<file path="src/rtl/mptw_mem_req_arbiter.sv">
// Round-robin arbiter sharing the MPT memory read port across NUM_REQ walkers; grant -> slot in 1 cycle, responses routed combinationally.
// Backpressure: the slot holds until mem_req_ready_i; grants stall on flush, a blocked slot or MAX_OUTSTANDING in flight.
module mptw_mem_req_arbiter #(
  parameter int NUM_REQ         = 4,
  parameter int ADDR_WIDTH      = 56,
  parameter int DATA_WIDTH      = 64,
  parameter int MAX_OUTSTANDING = 4
) (
  input  logic                          clk_i,
  input  logic                          rst_i,
  input  logic [NUM_REQ-1:0]            req_valid_i,
  input  logic [NUM_REQ*ADDR_WIDTH-1:0] req_addr_i,
  output logic [NUM_REQ-1:0]            req_ready_o,
  output logic                          mem_req_valid_o,
  output logic [ADDR_WIDTH-1:0]         mem_req_addr_o,
  input  logic                          mem_req_ready_i,
  input  logic                          mem_rsp_valid_i,
  input  logic [DATA_WIDTH-1:0]         mem_rsp_data_i,
  input  logic                          mem_rsp_err_i,
  output logic [NUM_REQ-1:0]            rsp_valid_o,
  output logic [DATA_WIDTH-1:0]         rsp_data_o,
  output logic                          rsp_err_o,
  input  logic                          flush_i,
  output logic                          busy_o,
  output logic                          protocol_err_o
);

  localparam int ID_W  = $clog2(NUM_REQ);
  localparam int PTR_W = $clog2(MAX_OUTSTANDING);
  localparam int CNT_W = $clog2(MAX_OUTSTANDING + 1);
  localparam logic [ID_W:0]    NUM_REQ_X = (ID_W + 1)'(NUM_REQ);
  localparam logic [ID_W-1:0]  LAST_ID   = ID_W'(NUM_REQ - 1);
  localparam logic [CNT_W-1:0] MAX_CNT   = CNT_W'(MAX_OUTSTANDING);

  typedef struct packed {
    logic [ID_W-1:0] id;
    logic            drop;
  } id_ent_t;

  logic                  slot_vld_q;
  logic [ADDR_WIDTH-1:0] slot_addr_q;
  id_ent_t               fifo_q [MAX_OUTSTANDING];
  logic [PTR_W-1:0]      wr_ptr_q;
  logic [PTR_W-1:0]      rd_ptr_q;
  logic [CNT_W-1:0]      count_q;
  logic [ID_W-1:0]       rr_ptr_q;
  logic                  perr_q;

  logic [ADDR_WIDTH-1:0] req_addr [NUM_REQ];
  logic [ID_W:0]         scan;
  logic                  gnt_found;
  logic [ID_W-1:0]       gnt_idx;
  logic                  can_grant;
  logic                  grant;
  logic                  fifo_empty;
  logic                  pop;
  id_ent_t               head;

  for (genvar g = 0; g < NUM_REQ; g++) begin : g_addr
    assign req_addr[g] = req_addr_i[g*ADDR_WIDTH +: ADDR_WIDTH];
  end

  // Scan from rr_ptr_q upward, wrapping at NUM_REQ (which need not be a power of 2).
  always_comb begin
    scan      = '0;
    gnt_found = 1'b0;
    gnt_idx   = '0;
    for (int k = 0; k < NUM_REQ; k++) begin
      scan = {1'b0, rr_ptr_q} + (ID_W + 1)'(k);
      if (scan >= NUM_REQ_X) scan = scan - NUM_REQ_X;
      if (!gnt_found && req_valid_i[scan[ID_W-1:0]]) begin
        gnt_found = 1'b1;
        gnt_idx   = scan[ID_W-1:0];
      end
    end
  end

  // Capacity is judged on the registered count: a same-cycle pop does not free a slot.
  assign can_grant  = !flush_i && (!slot_vld_q || mem_req_ready_i) && (count_q < MAX_CNT);
  assign grant      = !rst_i && can_grant && gnt_found;
  assign fifo_empty = (count_q == '0);
  assign pop        = mem_rsp_valid_i && !fifo_empty;
  assign head       = fifo_q[rd_ptr_q];

  assign req_ready_o     = grant ? (NUM_REQ'(1) << gnt_idx) : '0;
  assign rsp_valid_o     = (!rst_i && pop && !head.drop) ? (NUM_REQ'(1) << head.id) : '0;
  assign rsp_data_o      = rst_i ? '0 : mem_rsp_data_i;
  assign rsp_err_o       = !rst_i && mem_rsp_err_i;
  assign mem_req_valid_o = slot_vld_q;
  assign mem_req_addr_o  = slot_addr_q;
  assign busy_o          = slot_vld_q || !fifo_empty;
  assign protocol_err_o  = perr_q;

  always_ff @(posedge clk_i) begin
    if (rst_i) begin
      slot_vld_q  <= 1'b0;
      slot_addr_q <= '0;
      wr_ptr_q    <= '0;
      rd_ptr_q    <= '0;
      count_q     <= '0;
      rr_ptr_q    <= '0;
      perr_q      <= 1'b0;
    end else begin
      if (grant) begin
        slot_vld_q  <= 1'b1;
        slot_addr_q <= req_addr[gnt_idx];
      end else if (mem_req_ready_i) begin
        slot_vld_q  <= 1'b0;
      end

      // Marking every entry is safe: stale entries are overwritten on push, and no push happens under flush.
      if (flush_i) begin
        for (int k = 0; k < MAX_OUTSTANDING; k++) fifo_q[k].drop <= 1'b1;
      end

      if (grant) begin
        fifo_q[wr_ptr_q] <= '{id: gnt_idx, drop: 1'b0};
        wr_ptr_q         <= wr_ptr_q + PTR_W'(1);
        rr_ptr_q         <= (gnt_idx == LAST_ID) ? '0 : gnt_idx + ID_W'(1);
      end

      if (pop) rd_ptr_q <= rd_ptr_q + PTR_W'(1);

      if (grant && !pop)      count_q <= count_q + CNT_W'(1);
      else if (!grant && pop) count_q <= count_q - CNT_W'(1);

      if (mem_rsp_valid_i && fifo_empty) perr_q <= 1'b1;
    end
  end

endmodule

</file>
<file path="config.mk">
export PLATFORM = asap7
export DESIGN_NAME = mptw_mem_req_arbiter
export DESIGN_NICKNAME = d
export VERILOG_FILES = /design/src/rtl/mptw_mem_req_arbiter.sv
export SDC_FILE = /design/constraint.sdc
export NUM_CORES = 1
export LEC_CHECK = 0
export ABC_CLOCK_PERIOD_IN_PS = 530
export BUFFER_PORTS_ARGS = -buffer_cell BUFx2_ASAP7_75t_R
export CORE_MARGIN = 1
export CORE_UTILIZATION = 46
export CORNER = WC
export DETAILED_ROUTE_END_ITERATION = 8
export HOLD_SLACK_MARGIN = 3.0
export PLACE_DENSITY = 0.82
export RECOVER_POWER = 100
export REMOVE_ABC_BUFFERS = 1
export SYNTH_ARGS = -nofsm -noshare
export SYNTH_HDL_FRONTEND = slang
export SYNTH_SLANG_ARGS = --single-unit
</file>
<file path="constraint.sdc">
# times in ps, capacitances in fF
create_clock -name clk_i -period 530 [get_ports clk_i]
set_input_delay 53 -clock clk_i [delete_from_list [all_inputs] [get_ports clk_i]]
set_output_delay 53 -clock clk_i [all_outputs]
set_load 1 [all_outputs]
</file>
==> results.txt, run 1 <==
The placer's final routability congestion estimate is 0.609. In this run the critical register-to-register path is captured at mem_req_addr_o[54]. The area share of the largest cell type after synthesis is 0.251. The synthesis warning total came out at 1.

For the remaining global-route overflow, the log shows 0. The tools report the post-placement setup slack as 27.5 ps. Between clock sinks in the finished design, the worst skew comes to 6.48 ps. The headroom to the max-slew limit was 0.340.

Once layout is complete, the cells apart from fillers number 1304. For this design, the sink count on the clock tree is 81. Max-cap violation count: 0. The cell type contributing the most total cell area after synthesis is DFFHQNx1_ASAP7_75t_R.

The sequential element share of the synthesized area is 0.251. Die footprint: 266 sq um. The tools report the end of the worst hold path as mem_req_addr_o[1]. The die height came out at 16.3 um. The flow ran to the end, and the final reports show no timing, DRC or antenna violations. Setup repair after global routing could not meet its margin everywhere.

The routed layout has 10085 vias. The tools report the global router's overall resource usage as 0.151. The critical path goes through BUFx3 -> AND3x1 -> AO221x2 -> BUFx2 -> BUFx3 -> OA31x2 -> OA211x2 -> AO221x1.

The number of antenna diodes in the final layout is 0. The logs give 9599 for the via count of the first global-routing pass and 0 ps for the total negative slack. For this design, the slowest cell found on the critical path is DFFHQNx2_ASAP7_75t_R. The share of the cycle needed by the critical path after routing is 0.981. For this design the static power due to leakage is 1620 nW. The buffer and inverter count on the worst path works out to 3. The instance count along the most critical hold path was 3; the number of buffers created by CTS was 9. The floorplan step set the die width to 16.3 um. The number of slew-limit violations in the final report came out at 0.

By instance count, the cell type seen most on the critical path is BUFx3_ASAP7_75t_R. Sorting the synthesized cells by area gives the leading types as DFFHQNx1_ASAP7_75t_R, OA211x2_ASAP7_75t_R, AND2x2_ASAP7_75t_R. Worst hold margin: 21.6 ps. For the worst setup path, the data arrival time is 610 ps. The first-pass GRT wire length came out at 5030 um. Across the VDD grid, the largest voltage drop is 1460 uV.

Power spread over the standard cell area amounts to 4010 nW/um^2. The area of the multi-input gates is 60.0 sq um. The area of the core is 200 sq um, and the synthesized netlist cell count is 770. Entering global routing, the biggest net connects 61 pins. Relative to the synthesized area, the layout overhead comes to 37.7%. The mapped cell area was 94.1 sq um. The clock passes through at most 2 buffers. The transition time at the pin with the least slew margin is 211 ps. The total count of hold-check failures in the final report came out at 0.

Post-placement cell count: 1242. Static timing analysis puts the maximum clock frequency at 1.92 GHz. The number of H-tree branching levels came out at 3.

For the overall routed net length, the log shows 3470 um. After clock tree synthesis, the clock-pin slew on the worst setup and hold paths is 39 ps. The number of port buffers was 429; the reg-to-reg setup timing slack was 10 ps. The worst setup path is launched from a flop. Counting the fill cells in the layout gives 1084. The final layout contains 1493 nets. The area of all sequential standard cells is 23.6 sq um. The critical path start-end classification is flop to flop. For this run, design rule violations remaining after detail routing come to 0.

The startpoint identified for the worst register-to-register timing path is rr_ptr_q[1]. Using the TritonRoute via totals, the vias-per-cell ratio works out to 7.73. The average footprint of a synthesized cell works out to 0.122 sq um. The tools report the worst hold path startpoint as req_addr_i[113]. 430 I/O pins were placed.

The tools report the origin of the worst setup path as rr_ptr_q[1]. The starting utilization of the core area is 0.470, and the post-route antenna net violation count is 0. The proportion of layout cells with a drive suffix above 1 is 0.669. TritonCTS built the clock tree. Synthesis inferred 81 register bits. The average wire per standard cell is 2.66 um, and the distinct cell type count after synthesis is 31. The peak fanout along the critical path is 22. The tools report the total power of the final layout as 0.000519 W. The kind of cell with the highest combined delay along the critical path is compound AO/OA/AOI/OAI gates. The stage delay of the slowest cell on the critical path is 125 ps, and the count of cells along the worst register-to-register path is 8.

The final critical-path required period was 520 ps. After the first detailed-routing iteration, the DRC count stood at 339. After floorplanning, the core was divided into 52 placement rows. The worst hold path belongs to the class primary input to flop. The number of failing setup endpoints in the final timing report came out at 0. Clock tree synthesis selected as its root buffer the cell BUFx4_ASAP7_75t_R.

After layout, the worst setup slack is 10.2 ps. The pre-antenna-repair detailed-routing pass consisted of 4 iterations. The worst setup path is captured at a flop. Summed over all nets, the half-perimeter wirelength after detailed placement is 2620 um. At the worst endpoint, the required time is 621 ps.

Clock latency on the worst-skew pair, taken at its later pin, is 96 ps.
through the flow:
stage | util | instance area (sq um)
3_5_place_dp | 0.620 | 124
6_report | 0.648 | 130
4_1_cts | 0.644 | 129
3_3_place_gp | 0.620 | 124
5_1_grt | 0.648 | 130
2_1_floorplan | - | 86.9
worst register-to-register path, stage by stage (launching register included):
cell and delay (ps):
DFFHQNx2_ASAP7_75t_R 125, BUFx3_ASAP7_75t_R 44, AND3x1_ASAP7_75t_R 23, AO221x2_ASAP7_75t_R 62
BUFx2_ASAP7_75t_R 36, BUFx3_ASAP7_75t_R 65, OA31x2_ASAP7_75t_R 65, OA211x2_ASAP7_75t_R 48
AO221x1_ASAP7_75t_R 47
per-layer routing:
layer	track usage	vias to the layer above	share of wire	routed length, um
M4	0.0732	306	0.17	581
M6	0	0	0	0
M1	-	3708	-	-
M3	0.275	1078	0.42	1470
M7	0	-	0	0
M5	0.0934	2	0.11	386
M2	0.307	4991	0.30	1030
synthesized netlist by cell type:
master                number
XNOR2x1_ASAP7_75t_R        1
XNOR2x2_ASAP7_75t_R        3
OA21x2_ASAP7_75t_R         4
XOR2x2_ASAP7_75t_R         1
AO221x1_ASAP7_75t_R       33
OR2x2_ASAP7_75t_R          4
AO222x2_ASAP7_75t_R       25
BUFx6f_ASAP7_75t_R         6
OR3x2_ASAP7_75t_R          1
DFFHQNx1_ASAP7_75t_R      81
INVx1_ASAP7_75t_R         78
OA211x2_ASAP7_75t_R      101
OAI21x1_ASAP7_75t_R        1
BUFx3_ASAP7_75t_R          4
OR4x1_ASAP7_75t_R          2
AO22x1_ASAP7_75t_R        26
NAND3x1_ASAP7_75t_R        3
AO21x1_ASAP7_75t_R        47
OA31x2_ASAP7_75t_R        33
AOI21x1_ASAP7_75t_R        6
INVx2_ASAP7_75t_R          1
AND4x1_ASAP7_75t_R         3
NAND2x1_ASAP7_75t_R       11
AND2x2_ASAP7_75t_R       101
AOI211x1_ASAP7_75t_R       1
NOR2x1_ASAP7_75t_R        42
BUFx12f_ASAP7_75t_R        1
BUFx2_ASAP7_75t_R         79
AO32x1_ASAP7_75t_R        26
OR3x1_ASAP7_75t_R          3
AND3x1_ASAP7_75t_R        42
layout by cell type, fill, tap and decap left out, drive strengths merged:
cell type,netlist,final
BUF,90,518
OA211,101,101
AND2,101,101
DFFHQN,81,81
INV,79,81
AO21,47,47
NOR2,42,42
AND3,42,42
OA31,33,33
AO221,33,33
AO22,26,26
AO32,26,26
AO222,25,25
NAND2,11,11
AOI21,6,6
OR2,4,4
OA21,4,4
OR3,4,4
XNOR2,4,4
AND4,3,3
NAND3,3,3
OR4,2,2
OAI21,1,1
XOR2,1,1
AOI211,1,1
cells by family (layout without fill, tap and decap cells):
kind of cell / Yosys count / count (layout) / share of synthesized area
flops: 81 / 81 / 0.251
compound gates: 303 / 303 / 0.426
xor+xnor: 5 / 5 / 0.00867
buf+inv: 169 / 599 / 0.114
simple gates: 212 / 212 / 0.200
state kept, by name, summed over array words and instances, names as in the netlist, named ones only:
register and flops:
protocol_err_o 1, mem_req_valid_o 1, fifo_q 12, rr_ptr_q 2, mem_req_addr_o 56, rd_ptr_q 2, count_q 3, wr_ptr_q 2
worst max path at each step:
stage	endpoint	cells after the start
after detailed placement	mem_req_addr_o[39]	6
after global placement	mem_req_addr_o[0]	6
after floorplan	mem_req_addr_o[0]	5
after global routing	req_ready_o[3]	6
final	mem_req_addr_o[54]	8
after CTS	req_ready_o[3]	5
cell type report:
type | instances | share of cell area
multi-input combinational | 520 | 0.463
timing repair buffer | 504 | 0.287
tap | 104 | 0.0234
clock buffer | 14 | 0.0162
sequential | 81 | 0.182
clock inverter | 2 | 0.00112
inverter | 79 | 0.0269
report_power, final:
group | leakage, nW | internal, W | switching, W | total [W]
clock | 41.5 | 0.0000615 | 0.0000521 | 0.000114
sequential | 226 | 0.000177 | 0.0000137 | 0.000191
combinational | 1360 | 0.000121 | 0.0000931 | 0.000215
repair_timing:
item                                    in CTS  in global routing
endpoints found under the setup margin       8                  8
endpoints found under the hold margin       29                  0
cloned                                       0                  1
setup buffers                                6                 10
gates resized for setup                      5                  8
hold buffers                                29                  0
pin swaps                                    1                  2
No activity file was read; power rests on OpenSTA's default activity.
==> run 2, diff against run 1 <==
--- a/config.mk
+++ b/config.mk
@@ -10,10 +10,10 @@
 export CORE_MARGIN = 1
 export CORE_UTILIZATION = 46
 export CORNER = WC
+export CTS_CLUSTER_SIZE = 14
 export DETAILED_ROUTE_END_ITERATION = 8
 export HOLD_SLACK_MARGIN = 3.0
 export PLACE_DENSITY = 0.82
-export RECOVER_POWER = 100
 export REMOVE_ABC_BUFFERS = 1
 export SYNTH_ARGS = -nofsm -noshare
 export SYNTH_HDL_FRONTEND = slang
==> run 2 against run 1 <==
  * Sequential share of layout area about the same
  * Routed wire length increased by 0.12%
  * Critical path depth decreased by 2
  * Core utilization increased by 0.15 points
  * Hold slack got worse by 0.11 ps
  * Critical endpoint is now req_ready_o[3]
  * Critical path type is now flop to primary output
==> results.txt, run 2 (synthesized netlist as in run 1, its figures left out) <==
The detailed-router iteration count before antenna repair was 4 (unchanged); the first-pass GRT wire length was 5030 um (unchanged). The via count of the first global-routing pass is 9599 (unchanged). Capture point of the worst path: req_ready_o[3] (was mem_req_addr_o[54]). The launching element type of the critical path is a flop (unchanged). The headroom to the max-slew limit is 0.342 (was 0.340), and the average via count per standard cell is 7.74 (was 7.73). The logs give 0 (unchanged) for the remaining global-route overflow and 477 ps (was 621 ps) for the required time reported for the critical path endpoint. The static leakage is 1630 nW (was 1620 nW). The final non-filler cell total was 1304 (unchanged). Share of the cycle needed by the critical path after routing: 0.979 (was 0.981). The run gives 317 (was 339) as the starting DRC count in detailed routing. The die footprint was 266 sq um (unchanged). The logs give 200 sq um (unchanged) for the area of the core and 12 ps (was 10 ps) for the reg-to-reg setup timing slack.

The critical path start-end classification was flop to primary output (was flop to flop). The peak fanout along the critical path was 11 (was 22); the number of H-tree branching levels was 3 (unchanged). The tools report the number of inserted diodes as 0 (unchanged).

The average wire per standard cell is 2.66 um (about the same), and the final critical-path required period is 519 ps (was 520 ps). The tools report the latest clock arrival within the worst-skew pair as 95 ps (was 96 ps). The tools report the type of element capturing the critical path as a primary output (was a flop). The run gives 52 (unchanged) as the row count.

The most frequent standard cell in the layout excluding fill and tap cells was BUFx2_ASAP7_75t_R (unchanged). Placer's final routability congestion estimate: 0.609 (unchanged). The overall routed net length is 3470 um (about the same), and the flip-flop count of the largest register, all copies and words added is 56 (unchanged). The max-cap violation count is 0 (unchanged), and the number of port buffers is 429 (unchanged). For the achievable frequency, the log shows 1.93 GHz (was 1.92 GHz). The origin of the worst setup path is rr_ptr_q[1] (unchanged). The tools report the launching point of the worst reg2reg path as rr_ptr_q[1] (unchanged).

The clock-pin slew on the worst setup and hold paths is 39 ps (about the same), and the power density over the cells is 4000 nW/um^2 (was 4010 nW/um^2). Critical path cell sequence: AND2x4 -> AOI21x1 -> OA211x2 -> AND3x2 -> BUFx6f -> BUFx2 (was BUFx3 -> AND3x1 -> AO221x2 -> BUFx2 -> BUFx3 -> OA31x2 -> OA211x2 -> AO221x1). The placed wire-length estimate after detailed placement is 2620 um (unchanged), and the proportion of layout cells with a drive suffix above 1 is 0.670 (was 0.669).

The run gives 2 (unchanged) as the buffer levels on the longest clock path. The logs give 0 (unchanged) for the number of design rule violations left after detail routing and 1242 (unchanged) for the post-placement cell count. The cell type of the slowest stage on the worst timing path is DFFHQNx2_ASAP7_75t_R (unchanged). The count of boundary I/O pins is 430 (unchanged), and the total negative slack is 0 ps (unchanged). For the layout filler cell count, the log shows 1081 (was 1084). The tools report the global router's overall resource usage as 0.151 (unchanged). The total via count in the routed design is 10097 (was 10085), and the post-route antenna net violation count is 0 (unchanged). The number of slew-limit violations in the final report is 0 (unchanged), and the stage delay of the slowest cell on the critical path is 125 ps (about the same). The transition time at the pin with the least slew margin is 211 ps (about the same). The logs give 0.470 (unchanged) for the starting utilization of the core area and 0 (unchanged) for the total count of hold-check failures in the final report. The die height was 16.3 um (unchanged).

The capture point of the worst reg-to-reg path was mem_req_addr_o[54] (unchanged). The number of failing setup endpoints in the final timing report is 0 (unchanged). Class of the tightest hold or removal check: primary input to flop (unchanged).

The tools report the largest net degree at the start of global routing as 61 (unchanged). The tools report the number of buffers created by CTS as 9 (unchanged). The count of cells along the worst register-to-register path was 8 (unchanged). The logs give 0.649 (was 0.648) for the share of the core filled with cells and 1460 uV (about the same) for the worst ir drop on vdd. The layout overhead on the synthesized area was 38.0% (was 37.7%).

The data arrival time of the critical path is 466 ps (was 610 ps). The run gives 1493 (unchanged) as the number of nets in the layout. TritonCTS built the clock tree. The tools report the cell chosen for the clock root as BUFx4_ASAP7_75t_R (unchanged).

The run finished with clean final reports. Total clock sinks: 81 (unchanged). Commonest cells after routing, fill and taps aside: BUFx2_ASAP7_75t_R, OA211x2_ASAP7_75t_R, AND2x2_ASAP7_75t_R, DFFHQNx1_ASAP7_75t_R, INVx1_ASAP7_75t_R (unchanged).

The tools report the worst setup skew after layout as 6.36 ps (was 6.48 ps). Setup repair after global routing could not meet its margin everywhere. The overall die width came out at 16.3 um (unchanged).
==> run 2: timing repair <==
action,in CTS,in global routing
gates cloned,0,1
hold buffers,29,0
endpoints found under the hold margin,29,0
pin swaps,1,2
setup buffers,6,10
setup endpoints to repair,8,8
resized for setup,5,8
==> run 2: worst max-delay path: cells and delay by family, from the launching register on <==
kind	cells	cell delay, ps
buffers and inverters	2	69
flip-flops	1	125
AND/OR/NAND/NOR	2	96
AO/OA/AOI/OAI	2	76
==> run 2: worst min-delay path by stage <==
stage                               start            endpoint  slack [ps]  cells after the start
after detailed placement     fifo_q[2][0]        fifo_q[2][0]          82                      1
after global routing      req_addr_i[194]  mem_req_addr_o[26]          17                      3
after floorplan                     rst_i          count_q[2]          44                      1
after CTS                 req_addr_i[113]   mem_req_addr_o[1]          17                      3
final                     req_addr_i[113]   mem_req_addr_o[1]          21                      3
after global placement       fifo_q[2][0]        fifo_q[2][0]          81                      1
==> run 2: where the power goes <==
part           internal (W)  leakage (nW)  switching (W)
sequential         0.000177           226      0.0000137
combinational      0.000121          1360      0.0000935
clock             0.0000615          41.5      0.0000516
==> run 2: area by class of cell <==
type	count	area [sq um]	area share
Multi-Input combinational cell	520	60.0	0.462
Timing Repair Buffer	504	37.5	0.288
Sequential cell	81	23.6	0.182
Inverter	79	3.51	0.0270
Tap cell	104	3.03	0.0233
Clock buffer	14	2.10	0.0162
Clock inverter	2	0.146	0.00112
==> run 2: per-stage QoR <==
stage | worst slack, ps | power (W) | hold slack (ps) | cell area (sq um)
6_report | 11.2 | 0.000520 | 21.5 | 130
5_1_grt | -4.37 | 0.000535 | 16.6 | 130
4_1_cts | -2.07 | 0.000517 | 17.4 | 129
3_5_place_dp | 27.5 | 0.000404 | 82.3 | 124
3_3_place_gp | 42.8 | 0.000403 | 80.5 | 124
2_1_floorplan | -169 | 0.000326 | 44.3 | 86.9
==> run 2: routing by layer <==
layer | GRT usage | wire length [um] | vias to the layer above
M4 | 0.0732 | 573 | 307
M2 | 0.307 | 1040 | 5031
M3 | 0.275 | 1480 | 1049
M5 | 0.0934 | 378 | 2
M1 | - | - | 3708
M6 | 0 | 3 | 0
M7 | 0 | 0 | -
==> run 3, diff against run 2 <==
--- a/config.mk
+++ b/config.mk
@@ -5,7 +5,7 @@
 export SDC_FILE = /design/constraint.sdc
 export NUM_CORES = 1
 export LEC_CHECK = 0
-export ABC_CLOCK_PERIOD_IN_PS = 530
+export ABC_CLOCK_PERIOD_IN_PS = 600
 export BUFFER_PORTS_ARGS = -buffer_cell BUFx2_ASAP7_75t_R
 export CORE_MARGIN = 1
 export CORE_UTILIZATION = 46
==> constraint.sdc (replaced) <==
# times in ps, capacitances in fF
create_clock -name clk_i -period 600 [get_ports clk_i]
set_input_delay 60 -clock clk_i [delete_from_list [all_inputs] [get_ports clk_i]]
set_output_delay 60 -clock clk_i [all_outputs]
set_load 1 [all_outputs]
==> run 3 against run 2 <==
  * Via count is 1.3% lower
  * Clock power is 5% lower
  * Sequential power is 12% lower
  * Die area stayed put
  * Setup slack better by 15 ps
  * Clock skew is 0.31 ps higher
  * Register-to-register slack better by 53 ps
  * Combinational power is 14% lower
  * Largest cell class unchanged
==> results.txt, run 3 (synthesized netlist as in run 1, its figures left out) <==
The tools report the share of the core filled with cells as 0.640 (was 0.649). The proportion of layout cells with a drive suffix above 1 was 0.662 (was 0.670); the number of slew-limit violations in the final report was 0 (unchanged). The starting DRC count in detailed routing was 332 (was 317); the number of inserted diodes was 0 (unchanged). The run gives 1473 (was 1493) as the number of nets in the layout. The placed wire-length estimate after detailed placement was 2530 um (was 2620 um).

The area of all placed cells without fillers came out at 128 sq um (was 130 sq um). Launching element type of the critical path: a flop (unchanged). The logs give 4840 um (was 5030 um) for the first-pass GRT wire length and 52 (unchanged) for the row count. The run gives 25.9 ps (was 11.2 ps) as the worst path setup slack after routing. The placer's final routability congestion estimate is 0.616 (was 0.609).

The cell chosen for the clock root is BUFx4_ASAP7_75t_R (unchanged). The headroom to the max-slew limit was 0.171 (was 0.342); the count of boundary I/O pins was 430 (unchanged). The latest clock arrival within the worst-skew pair is 94 ps (was 95 ps). The internal power summed over all cells is 0.000323 W (was 0.000359 W). For the largest net degree at the start of global routing, the log shows 61 (unchanged). The static leakage is 1590 nW (was 1630 nW), and the post-placement setup slack is 67.0 ps (was 27.5 ps).

The layout overhead on the synthesized area came out at 36.1% (was 38.0%). The required time reported for the critical path endpoint is 540 ps (was 477 ps). Peak fanout along the critical path: 39 (was 11). The count of cells along the worst register-to-register path works out to 6 (was 8). The worst ir drop on vdd was 1700 uV (was 1460 uV). The logs give 517 um (was 573 um) for the routed wire length on M4 and 0.403 (was 0.416) for the fraction of power consumed by combinational cells. For the net switching power, the log shows 0.000137 W (was 0.000159 W). The share of the cycle needed by the critical path after routing works out to 0.957. The critical path start-end classification is flop to primary output (unchanged).

The starting utilization of the core area came out at 0.470 (unchanged). Commonest cells after routing, fill and taps aside: BUFx2_ASAP7_75t_R, AND2x2_ASAP7_75t_R, OA211x2_ASAP7_75t_R, DFFHQNx1_ASAP7_75t_R, INVx1_ASAP7_75t_R (was BUFx2_ASAP7_75t_R, OA211x2_ASAP7_75t_R, AND2x2_ASAP7_75t_R, DFFHQNx1_ASAP7_75t_R, INVx1_ASAP7_75t_R). The overall die width came out at 16.3 um (unchanged). The clock period could shrink to 574 ps.

The class of the tightest hold or removal check is primary input to flop (unchanged). The worst hold path startpoint was req_addr_i[124] (was req_addr_i[113]). The logs give 4 (unchanged) for the detailed-router iteration count before antenna repair and 1077 (was 1081) for the layout filler cell count. The run finished with clean final reports. The tools report the sum of M3 wire segment lengths after detailed routing as 1420 um (was 1480 um). The transition time at the pin with the least slew margin was 265 ps (was 211 ps). The most frequent standard cell in the layout excluding fill and tap cells is BUFx2_ASAP7_75t_R (unchanged). The switching power as a share of total power was 0.297 (was 0.305); the number of port buffers was 429 (unchanged).

The capture point of the worst reg-to-reg path is mem_req_addr_o[54] (unchanged). For the proportion of power drawn by the clock network, the log shows 0.232 (was 0.218). Setup repair after global routing left no endpoint under its margin. The run gives 6.67 ps (was 6.36 ps) as the worst setup skew after layout.

Derived from the worst setup path, the maximum achievable clock frequency is 1.74 GHz. The tools report the end of the worst hold path as mem_req_addr_o[12] (was mem_req_addr_o[1]). The power density over the cells is 3600 nW/um^2 (was 4000 nW/um^2). The overall routed net length was 3350 um (was 3470 um); the number of buffers created by CTS was 9 (unchanged). The remaining global-route overflow was 0 (unchanged); the instance count along the most critical hold path was 2 (was 3). The share of total power in sequential cells came out at 0.365 (was 0.367). The area of all sequential standard cells is 23.6 sq um (about the same). The type of element capturing the critical path was a primary output (unchanged). The total via count in the routed design is 9970 (was 10097), and the placement-stage cell area is 123 sq um (was 124 sq um). The buffer levels on the longest clock path is 2 (unchanged), and the number of design rule violations left after detail routing is 0 (unchanged). The final non-filler cell total is 1284 (was 1304).

The die height came out at 16.3 um (unchanged). The launching point of the worst reg2reg path was rr_ptr_q[1] (unchanged). The average via count per standard cell is 7.76 (was 7.74), and the flip-flop count of the largest register, all copies and words added is 56 (unchanged).

The logs give 0 (unchanged) for the total count of hold-check failures in the final report and 9288 (was 9599) for the via count of the first global-routing pass. The clock-pin slew on the worst setup and hold paths works out to 38 ps (was 39 ps). The average wire per standard cell came out at 2.61 um (was 2.66 um). For the max-cap violation count, the log shows 0 (unchanged).

TritonCTS built the clock tree. The data arrival time of the critical path is 514 ps (was 466 ps), and the M2 wire length is 1040 um (about the same). The die footprint is 266 sq um (unchanged).

The logs give 3 (unchanged) for the number of H-tree branching levels and 0.145 (was 0.151) for the global router's overall resource usage. The run gives 59.9 sq um (was 60.0 sq um) as the area of the multi-input gates. The total clock sinks is 81 (unchanged), and the post-route antenna net violation count is 0 (unchanged). The post-placement cell count was 1237 (was 1242).

The area of the core was 200 sq um (unchanged). The reg-to-reg setup timing slack was 65 ps (was 12 ps); the number of failing setup endpoints in the final timing report was 0 (unchanged).
[run 3: critical path: stages (launching register included)]
cell and delay, ps:
DFFHQNx2_ASAP7_75t_R 121, INVx1_ASAP7_75t_R 51, AOI21x1_ASAP7_75t_R 33, OA211x2_ASAP7_75t_R 56
BUFx3_ASAP7_75t_R 66, AND2x2_ASAP7_75t_R 57, BUFx2_ASAP7_75t_R 31
[run 3: stage by stage]
step	hold WS [ps]	TNS [ps]	power, W
after floorplan	51.3	-4806	0.000288
final	8.73	0	0.000462
after global routing	3.11	0	0.000475
after global placement	79.6	0	0.000354
after CTS	3.08	0	0.000459
after detailed placement	80.4	0	0.000356
[run 3: worst max path at each step]
stage | startpoint | to | depth (start not counted)
floorplan | rr_ptr_q[1] | mem_req_addr_o[0] | 5
global placement | rr_ptr_q[1] | mem_req_addr_o[28] | 6
detailed placement | rr_ptr_q[1] | mem_req_addr_o[14] | 6
CTS | rr_ptr_q[1] | req_ready_o[3] | 4
global route | rr_ptr_q[1] | req_ready_o[1] | 6
finish | rr_ptr_q[1] | req_ready_o[1] | 6
[run 3: metal layers]
metal  up-vias  global-route usage
M1        3668                   -
M2        4943               0.298
M3        1037               0.257
M4         320              0.0732
M5           2              0.0918
M6           0                   0
M7           -                   0
[run 3: cell type report]
type                    count  share of cell area
multi-input cells         520               0.467
repair buffers            484               0.278
flip-flops and latches     81               0.184
inverters                  79              0.0273
well taps                 104              0.0237
clock buffers              15              0.0187
clock inverters             1            0.000569
[run 3: what timing repair did]
action,in CTS,in global routing
pin swaps,1,0
gates cloned,0,0
gates resized for setup,1,3
hold buffers,3,23
setup buffers,2,3
endpoints found under the hold margin,3,23
setup endpoints to repair,3,3
[run 3: power by group through the flow]
stage          clock network (W)  registers [W]  logic (W)
5_1_grt                 0.000111       0.000169   0.000195
6_report                0.000107       0.000168   0.000186
3_5_place_dp                   0       0.000173   0.000182
4_1_cts                 0.000108       0.000168   0.000183
2_1_floorplan                  0       0.000172   0.000116
3_3_place_gp                   0       0.000173   0.000181
